**config.mk**
```make
export PLATFORM = asap7
export DESIGN_NAME = instr_encoder
export DESIGN_NICKNAME = d
export VERILOG_FILES = /design/src/rtl/mips_pkg.sv /design/src/rtl/instr_pack.sv /design/src/rtl/instr_encoder.sv
export SDC_FILE = /design/constraint.sdc
export NUM_CORES = 1
export LEC_CHECK = 0
export BUFFER_PORTS_ARGS = -buffer_cell BUFx2_ASAP7_75t_R
export CORE_ASPECT_RATIO = 0.75
export CORE_MARGIN = 2
export CORE_UTILIZATION = 59
export CORNER = WC
export CTS_BUF_LIST = BUFx4_ASAP7_75t_R
export CTS_CLUSTER_SIZE = 24
export DETAILED_ROUTE_END_ITERATION = 16
export GPL_TIMING_DRIVEN = 0
export MAX_ROUTING_LAYER = M5
export PLACE_DENSITY = 0.9
export SYNTH_ARGS = -nofsm -noshare
export SYNTH_HDL_FRONTEND = slang
export SYNTH_HIERARCHICAL = 1
export SYNTH_MINIMUM_KEEP_SIZE = 0
export SYNTH_SLANG_ARGS = --single-unit
```
**constraint.sdc**
```tcl
# times in ps, capacitances in fF
create_clock -name clk -period 1000 [get_ports clk]
set_input_delay 200 -clock clk [delete_from_list [all_inputs] [get_ports clk]]
set_output_delay 200 -clock clk [all_outputs]
set_load 1 [all_outputs]
```
**src/rtl/mips_pkg.sv**
```systemverilog
// mips_pkg: shared instruction-kind enum, opcode and funct constants, and
// field-packing helpers. The main control decoder uses the same constants,
// so encoder and decoder cannot drift apart.
package mips_pkg;

  typedef enum logic [3:0] {
    K_ADD  = 4'd0,
    K_SUB  = 4'd1,
    K_AND  = 4'd2,
    K_OR   = 4'd3,
    K_SLT  = 4'd4,
    K_LW   = 4'd5,
    K_SW   = 4'd6,
    K_BEQ  = 4'd7,
    K_BNE  = 4'd8,
    K_ADDI = 4'd9,
    K_J    = 4'd10,
    K_LB   = 4'd11
  } instr_kind_t;

  localparam logic [5:0] OP_RTYPE = 6'h00;
  localparam logic [5:0] OP_LW    = 6'h23;
  localparam logic [5:0] OP_SW    = 6'h2B;
  localparam logic [5:0] OP_BEQ   = 6'h04;
  localparam logic [5:0] OP_BNE   = 6'h05;
  localparam logic [5:0] OP_ADDI  = 6'h08;
  localparam logic [5:0] OP_J     = 6'h02;
  localparam logic [5:0] OP_LB    = 6'h20;

  localparam logic [5:0] FUNCT_ADD = 6'h20;
  localparam logic [5:0] FUNCT_SUB = 6'h22;
  localparam logic [5:0] FUNCT_AND = 6'h24;
  localparam logic [5:0] FUNCT_OR  = 6'h25;
  localparam logic [5:0] FUNCT_SLT = 6'h2A;

  function automatic logic [31:0] enc_r(input logic [4:0] rs, input logic [4:0] rt,
                                        input logic [4:0] rd, input logic [5:0] funct);
    return {OP_RTYPE, rs, rt, rd, 5'd0, funct};
  endfunction

  function automatic logic [31:0] enc_i(input logic [5:0] op, input logic [4:0] rs,
                                        input logic [4:0] rt, input logic [15:0] imm);
    return {op, rs, rt, imm};
  endfunction

  function automatic logic [31:0] enc_j(input logic [5:0] op, input logic [25:0] target);
    return {op, target};
  endfunction

endpackage

```
**src/rtl/instr_pack.sv**
```systemverilog
// instr_pack: combinational packer turning an instruction kind plus fields
// into a 32-bit MIPS machine word. Fields not used by a format are dropped.
// Build option: MIPS_LB_EN makes kind LB legal (opcode 0x20); without it
// LB is reported illegal like kinds 12-15.
// Ports:
//   kind   in  4   instruction kind (instr_kind_t encoding)
//   rs/rt/rd in 5  register fields
//   imm    in  16  I-type immediate
//   target in  26  J-type target
//   word   out 32  packed machine word (0 when illegal)
//   legal  out 1   kind is encodable in this build
module instr_pack
  import mips_pkg::*;
(
  input  logic [3:0]  kind,
  input  logic [4:0]  rs,
  input  logic [4:0]  rt,
  input  logic [4:0]  rd,
  input  logic [15:0] imm,
  input  logic [25:0] target,
  output logic [31:0] word,
  output logic        legal
);

  always_comb begin
    word  = 32'd0;
    legal = 1'b1;
    case (kind)
      K_ADD:  word = enc_r(rs, rt, rd, FUNCT_ADD);
      K_SUB:  word = enc_r(rs, rt, rd, FUNCT_SUB);
      K_AND:  word = enc_r(rs, rt, rd, FUNCT_AND);
      K_OR:   word = enc_r(rs, rt, rd, FUNCT_OR);
      K_SLT:  word = enc_r(rs, rt, rd, FUNCT_SLT);
      K_LW:   word = enc_i(OP_LW, rs, rt, imm);
      K_SW:   word = enc_i(OP_SW, rs, rt, imm);
      K_BEQ:  word = enc_i(OP_BEQ, rs, rt, imm);
      K_BNE:  word = enc_i(OP_BNE, rs, rt, imm);
      K_ADDI: word = enc_i(OP_ADDI, rs, rt, imm);
      K_J:    word = enc_j(OP_J, target);
`ifdef MIPS_LB_EN
      K_LB:   word = enc_i(OP_LB, rs, rt, imm);
`endif
      default: legal = 1'b0;
    endcase
  end

endmodule

```
**src/rtl/instr_encoder.sv**
```systemverilog
// instr_encoder: program loader. Accepts symbolic instruction requests over
// valid/ready, packs them via instr_pack and writes them sequentially into
// instruction memory with one cycle of latency.
// Build option: MIPS_LB_EN (see instr_pack) enables the LB kind.
// Ports:
//   clk, reset      clock, synchronous active-low reset
//   start           begin/restart a load session (ignored while loading)
//   req_valid/ready handshake; req_kind/rs/rt/rd/imm/target/last request
//   imem_we/addr/wd instruction-memory write port (registered)
//   count           words written this session
//   full            2^DEPTH_LOG2 words written
//   done            session ended by req_last
//   err             sticky illegal-kind flag (cleared only by reset)
//
// state  | meaning
// -------+------------------------------------------------------
// IDLE   | after reset, waiting for start
// LOAD   | accepting requests, req_ready high
// FULL   | memory filled before req_last, waiting for start
// DONE   | req_last accepted, waiting for start
module instr_encoder
  import mips_pkg::*;
#(
  parameter int DEPTH_LOG2 = 6
) (
  input  logic                  clk,
  input  logic                  reset,
  input  logic                  start,
  input  logic                  req_valid,
  output logic                  req_ready,
  input  logic [3:0]            req_kind,
  input  logic [4:0]            req_rs,
  input  logic [4:0]            req_rt,
  input  logic [4:0]            req_rd,
  input  logic [15:0]           req_imm,
  input  logic [25:0]           req_target,
  input  logic                  req_last,
  output logic                  imem_we,
  output logic [DEPTH_LOG2-1:0] imem_addr,
  output logic [31:0]           imem_wd,
  output logic [DEPTH_LOG2:0]   count,
  output logic                  full,
  output logic                  done,
  output logic                  err
);

  typedef enum logic [1:0] {S_IDLE, S_LOAD, S_FULL, S_DONE} state_t;

  localparam logic [DEPTH_LOG2:0] DEPTH_WORDS = {1'b1, {DEPTH_LOG2{1'b0}}};

  state_t                state, state_nx;
  logic                  enter_load;
  logic                  xfer;
  logic                  pk_legal;
  logic [31:0]           pk_word;
  logic [DEPTH_LOG2-1:0] wr_addr;
  logic [DEPTH_LOG2:0]   count_inc;
  logic                  hit_full;

  instr_pack u_pack (
    .kind   (req_kind),
    .rs     (req_rs),
    .rt     (req_rt),
    .rd     (req_rd),
    .imm    (req_imm),
    .target (req_target),
    .word   (pk_word),
    .legal  (pk_legal)
  );

  assign req_ready = (state == S_LOAD);
  assign done      = (state == S_DONE);
  assign xfer      = req_valid && req_ready;
  assign count_inc = count + 1'b1;
  // Only a written word can fill memory; illegal transfers leave count alone.
  assign hit_full  = xfer && pk_legal && (count_inc == DEPTH_WORDS);

  always_comb begin
    state_nx   = state;
    enter_load = 1'b0;
    case (state)
      S_IDLE, S_FULL, S_DONE: begin
        if (start) begin
          state_nx   = S_LOAD;
          enter_load = 1'b1;
        end
      end
      S_LOAD: begin
        // req_last wins over full; full still gets flagged via hit_full.
        if (xfer && req_last) state_nx = S_DONE;
        else if (hit_full)    state_nx = S_FULL;
      end
      default: state_nx = S_IDLE;
    endcase
  end

  always_ff @(posedge clk) begin
    if (!reset) begin
      state     <= S_IDLE;
      imem_we   <= 1'b0;
      imem_addr <= '0;
      imem_wd   <= 32'd0;
      wr_addr   <= '0;
      count     <= '0;
      full      <= 1'b0;
      err       <= 1'b0;
    end else begin
      state   <= state_nx;
      imem_we <= 1'b0;
      if (enter_load) begin
        wr_addr <= '0;
        count   <= '0;
        full    <= 1'b0;
      end
      if (xfer) begin
        if (pk_legal) begin
          imem_we   <= 1'b1;
          imem_addr <= wr_addr;
          imem_wd   <= pk_word;
          wr_addr   <= wr_addr + 1'b1;
          count     <= count_inc;
        end else begin
          err <= 1'b1;
        end
      end
      if (hit_full) full <= 1'b1;
    end
  end

endmodule

```
==> report_table.html <==
<table>
<tr><th>Metric</th><th>Value</th></tr>
<tr><th colspan="2">Outcome</th></tr>
<tr><td>Result of the run</td><td>finished, final reports clean</td></tr>
<tr><th colspan="2">Setup path</th></tr>
<tr><td>Critical Path, Cell by Cell</td><td>BUFx3, AND2x2, OAI21x1, NAND2x1, OR3x2, BUFx6f, OR2x2, OA211x2, BUFx6f</td></tr>
<tr><td>Startpoint class of the critical path</td><td>input pin</td></tr>
<tr><td>Required time of the critical path</td><td>1082 ps</td></tr>
<tr><td>Endpoint kind of the worst setup timing path</td><td>flip-flop</td></tr>
<tr><td>Critical setup path kind</td><td>in2reg</td></tr>
<tr><td>CP max stage delay</td><td>just under 80 ps</td></tr>
<tr><td>Arr. time, crit path</td><td>~580 ps</td></tr>
<tr><td>Slowest-stage cell, CP</td><td>OR3x2_ASAP7_75t_R</td></tr>
<tr><td>Library cell appearing most often on the critical path</td><td>BUFx6f_ASAP7_75t_R</td></tr>
<tr><td>Worst Path Max Fanout</td><td>10</td></tr>
<tr><th colspan="2">Final layout</th></tr>
<tr><td>Area added between synthesis and finish</td><td>21.1%</td></tr>
<tr><td>Share of post-route cells with drive strength above 1</td><td>between 60 and 70%</td></tr>
<tr><td>Final net count</td><td>slightly below 600</td></tr>
<tr><td>Util after Layout</td><td>about three quarters</td></tr>
<tr><td>Finished Cell Area</td><td>approximately 60 um2</td></tr>
<tr><td>Diodes inserted</td><td>0</td></tr>
<tr><th colspan="2">Synth</th></tr>
<tr><td>Proportion of synthesized chip area in sequential cells</td><td>33.0%</td></tr>
<tr><td>Leading area contributor after synthesis</td><td>DFFHQNx1_ASAP7_75t_R</td></tr>
<tr><td>Cell area after synthesis</td><td>between 40 and 50 um2</td></tr>
<tr><td>Dominant combinational cell family by area after synthesis</td><td>compound AO/OA/AOI/OAI gates</td></tr>
<tr><td>Most used standard cell by instance count after synthesis</td><td>INVx1_ASAP7_75t_R</td></tr>
<tr><td>Synth top area cells</td><td>DFFHQNx1_ASAP7_75t_R (33%), BUFx6f_ASAP7_75t_R (10%), OA211x2_ASAP7_75t_R (9.4%)</td></tr>
<tr><td>Mean instance size in the synthesized netlist</td><td>~0.12 um2</td></tr>
<tr><td>Adder-Cell Fraction of Synth Area</td><td>0%</td></tr>
<tr><td>Proportion of synthesized flip-flops having asynchronous set or reset</td><td>0%</td></tr>
<tr><td>Share of synthesized cell area in and, or, nand and nor gates</td><td>between 15 and 20%</td></tr>
<tr><td>Xor-xnor portion of the synthesized cell area</td><td>0%</td></tr>
<tr><td>Yosys synthesis warning count</td><td>33</td></tr>
<tr><td>Cell count after synthesis</td><td>~400</td></tr>
<tr><td>Compound-Gate Fraction of Synth Area</td><td>between 20% and 30%</td></tr>
<tr><td>Number of different library cells in the post-synthesis netlist</td><td>37</td></tr>
<tr><td>Most common library cells after synthesis</td><td>INVx1_ASAP7_75t_R (58), DFFHQNx1_ASAP7_75t_R (56), OA211x2_ASAP7_75t_R (40)</td></tr>
<tr><td>Number of synthesized register bits</td><td>56</td></tr>
<tr><td>Fraction of synthesized cell area taken by the top area cell type</td><td>roughly a third</td></tr>
<tr><td>Dominant register cell in the synthesized netlist</td><td>DFFHQNx1_ASAP7_75t_R</td></tr>
<tr><td>Synthesized net count</td><td>around 470</td></tr>
<tr><th colspan="2">Timing</th></tr>
<tr><td>Min Tclk post-route</td><td>around 500 ps</td></tr>
<tr><td>Setup repair after global routing missed its margin</td><td>no</td></tr>
<tr><td>Fraction of the cycle the final worst path needs</td><td>49.9%</td></tr>
<tr><td>Worst hold slack</td><td>around 89 ps</td></tr>
<tr><td>Setup WS post-layout</td><td>between 500 and 600 ps</td></tr>
<tr><td>Setup TNS after final layout</td><td>0 ps</td></tr>
<tr><td>Layout Skew</td><td>roughly 6.3 ps</td></tr>
<tr><td>Fmax</td><td>about 2.0 GHz</td></tr>
<tr><td>Number of setup violations in the final report</td><td>0</td></tr>
<tr><td>Final Hold Viols</td><td>0</td></tr>
<tr><td>Transition at the pin with the smallest max-transition slack</td><td>roughly 96 ps</td></tr>
<tr><td>Number of max-slew violations in the final report</td><td>0</td></tr>
<tr><td>Slew HR</td><td>a little over two thirds</td></tr>
<tr><th colspan="2">Clock tree</th></tr>
<tr><td>Maximum buffer depth of the clock tree</td><td>2</td></tr>
<tr><td>Number of buffers inserted to repair setup after CTS</td><td>0</td></tr>
<tr><td>Root buf cell</td><td>BUFx4_ASAP7_75t_R</td></tr>
<tr><td>Cts hold-fix bufs</td><td>0</td></tr>
<tr><td>TritonCTS sink count</td><td>56</td></tr>
<tr><td>Clock buffers created by TritonCTS</td><td>5</td></tr>
<tr><td>Clock tree from TritonCTS</td><td>done</td></tr>
<tr><td>Number of H-tree levels</td><td>2</td></tr>
<tr><td>Clock latency at the later pin of the worst-skew pair</td><td>around 84 ps</td></tr>
<tr><td>Clock slew at the register clock pins of the worst setup and hold paths</td><td>approximately 44 ps</td></tr>
<tr><td>Post_cts resized</td><td>0</td></tr>
<tr><th colspan="2">Min path</th></tr>
<tr><td>HP Class</td><td>reg2reg</td></tr>
<tr><th colspan="2">Floorplan</th></tr>
<tr><td>Height of the die</td><td>~12 um</td></tr>
<tr><td>I/O Pins</td><td>116</td></tr>
<tr><td>Number of placement rows</td><td>28</td></tr>
<tr><td>Placeable core area</td><td>just under 80 um2</td></tr>
<tr><td>Die span in x</td><td>roughly 15 um</td></tr>
<tr><td>Overall die area</td><td>174 um2</td></tr>
<tr><td>Initial cell density of the core</td><td>between 60% and 70%</td></tr>
<tr><th colspan="2">Detailed routing</th></tr>
<tr><td>Routed vias</td><td>3925</td></tr>
<tr><td>Post-Route WL</td><td>1190 um</td></tr>
<tr><td>DRT iter0 DRCs</td><td>between 100 and 150</td></tr>
<tr><td>DRC violation count after routing</td><td>0</td></tr>
<tr><td>Iteration count of the initial detailed-routing pass</td><td>4</td></tr>
<tr><td>Routed len/inst</td><td>approximately 2.1 um</td></tr>
<tr><td>Average vias per placed instance</td><td>approximately 7</td></tr>
<tr><td>ANT nets after route</td><td>0</td></tr>
<tr><th colspan="2">Placement</th></tr>
<tr><td>Count of input and output buffers</td><td>about 110</td></tr>
<tr><td>Final weighted congestion in routability-driven placement</td><td>around 0.65</td></tr>
<tr><td>Post-detail-place hpwl</td><td>around 980 um</td></tr>
<tr><td>Placed standard-cell area</td><td>59.3 um2</td></tr>
<tr><td>Placement Setup Slack</td><td>~410 ps</td></tr>
<tr><th colspan="2">Power</th></tr>
<tr><td>Static Leakage</td><td>between 900 and 1000 nW</td></tr>
<tr><td>Sequential fraction of design power</td><td>slightly above 50%</td></tr>
<tr><td>Switching fraction of total power</td><td>25.3%</td></tr>
<tr><td>Clock Power Share</td><td>21.9%</td></tr>
<tr><td>Internal portion of total power</td><td>0.0814 mW</td></tr>
<tr><td>Pwr Density</td><td>1840 nW/um2</td></tr>
<tr><td>Maximum ir drop on the vdd rail</td><td>0.00104 V</td></tr>
<tr><td>Comb power frac</td><td>between 20 and 30%</td></tr>
<tr><td>Net load switching power</td><td>0.0279 mW</td></tr>
<tr><th colspan="2">GRT</th></tr>
<tr><td>Global router's overall resource usage</td><td>approximately a tenth</td></tr>
<tr><td>Total grt overflow</td><td>0</td></tr>
<tr><td>Largest net degree at the start of global routing</td><td>16</td></tr>
<tr><td>Vias in the first global route</td><td>approximately 3600</td></tr>
<tr><td>Global-route wire length before repair</td><td>roughly 1800 um</td></tr>
<tr><th colspan="2">Flow run</th></tr>
<tr><td># Max-Cap Violations</td><td>0</td></tr>
</table>
## worst paths after layout
path              depth (start not counted)                   endpoint  slack (ps)                 startpoint
hold reg to reg                           1  imem_addr[0]$_SDFFE_PN0P_          89  imem_addr[0]$_SDFFE_PN0P_
setup reg to reg                          6   imem_wd[24]$_SDFFE_PN0P_         608      state[1]$_SDFFE_PN0P_
hold / removal                            1  imem_addr[0]$_SDFFE_PN0P_          89  imem_addr[0]$_SDFFE_PN0P_
setup / recovery                          9    imem_wd[3]$_SDFFE_PN0P_         501                req_kind[0]
## registers in the layout (all words and copies together) (netlist names)
signal and flops:
imem_wd 32, count 7, imem_addr 6, wr_addr 6, state 2, err 1
full 1, imem_we 1
## metrics by stage
step,power (mW),std cells
floorplan,0.0800,401
global placement,0.0880,569
detailed placement,0.0884,569
CTS,0.111,576
global route,0.113,576
finish,0.110,576
## critical path, delay by kind of cell
| family | cells | cell delay [ps] |
|---|---|---|
| and+or+nand+nor | 4 | 188 |
| AOI/OAI and AO/OA | 2 | 85 |
| buffers and inverters | 3 | 104 |
## power groups by stage
stage / Sequential, mW / Clock [mW] / Combinational (mW)
3_3_place_gp: 0.0585 / 0 / 0.0295
3_5_place_dp: 0.0585 / 0 / 0.0298
2_1_floorplan: 0.0584 / 0 / 0.0216
5_1_grt: 0.0563 / 0.0258 / 0.0312
6_report: 0.0563 / 0.0241 / 0.0299
4_1_cts: 0.0563 / 0.0243 / 0.0300
## layout make-up
type / instances / area, um2
plain buffers: 81 / 8.89
multi-input cells: 199 / 21.2
clock buffers: 6 / 0.612
inverters: 64 / 3.00
well taps: 56 / 1.63
fillers: 441 / 19.2
flip-flops and latches: 56 / 16.3
tie cells: 1 / 0.0437
repair buffers: 112 / 8.16
clock inverters: 1 / 0.0583
## cells by family after synthesis
kind of cell           count (synthesis)
buffers and inverters                145
AOI/OAI and AO/OA                    104
other                                  1
and+or+nand+nor                       95
DFF                                   56
## routing by layer
layer  track usage, %  routed length (um)  vias up
M1                  -                   -     1555
M2               18.5                 457     2035
M3               14.3                 484      272
M4               4.42                 172       63
M5               2.44                  78        0
M6                  -                   0        0
M7                  -                   0        -
## placed cells by master (no fill, tap or decap), types with 2 or more instances in the layout
cell type,instances
OR3x1_ASAP7_75t_R,2
BUFx2_ASAP7_75t_R,144
AO21x1_ASAP7_75t_R,8
AND2x4_ASAP7_75t_R,3
AND3x1_ASAP7_75t_R,13
NAND2x1_ASAP7_75t_R,6
OR4x1_ASAP7_75t_R,3
AND5x1_ASAP7_75t_R,2
AND4x1_ASAP7_75t_R,5
OR2x2_ASAP7_75t_R,36
OAI21x1_ASAP7_75t_R,3
DFFHQNx1_ASAP7_75t_R,56
AO222x2_ASAP7_75t_R,7
INVx2_ASAP7_75t_R,2
BUFx4_ASAP7_75t_R,6
AND2x2_ASAP7_75t_R,11
INVx3_ASAP7_75t_R,3
BUFx6f_ASAP7_75t_R,35
AO22x1_ASAP7_75t_R,5
BUFx3_ASAP7_75t_R,11
NOR2x1_ASAP7_75t_R,9
AO32x1_ASAP7_75t_R,19
AOI211x1_ASAP7_75t_R,2
INVx1_ASAP7_75t_R,58
BUFx4f_ASAP7_75t_R,2
OA211x2_ASAP7_75t_R,40
OR5x1_ASAP7_75t_R,3
OA21x2_ASAP7_75t_R,16
No activity file was read; power rests on OpenSTA's default activity.
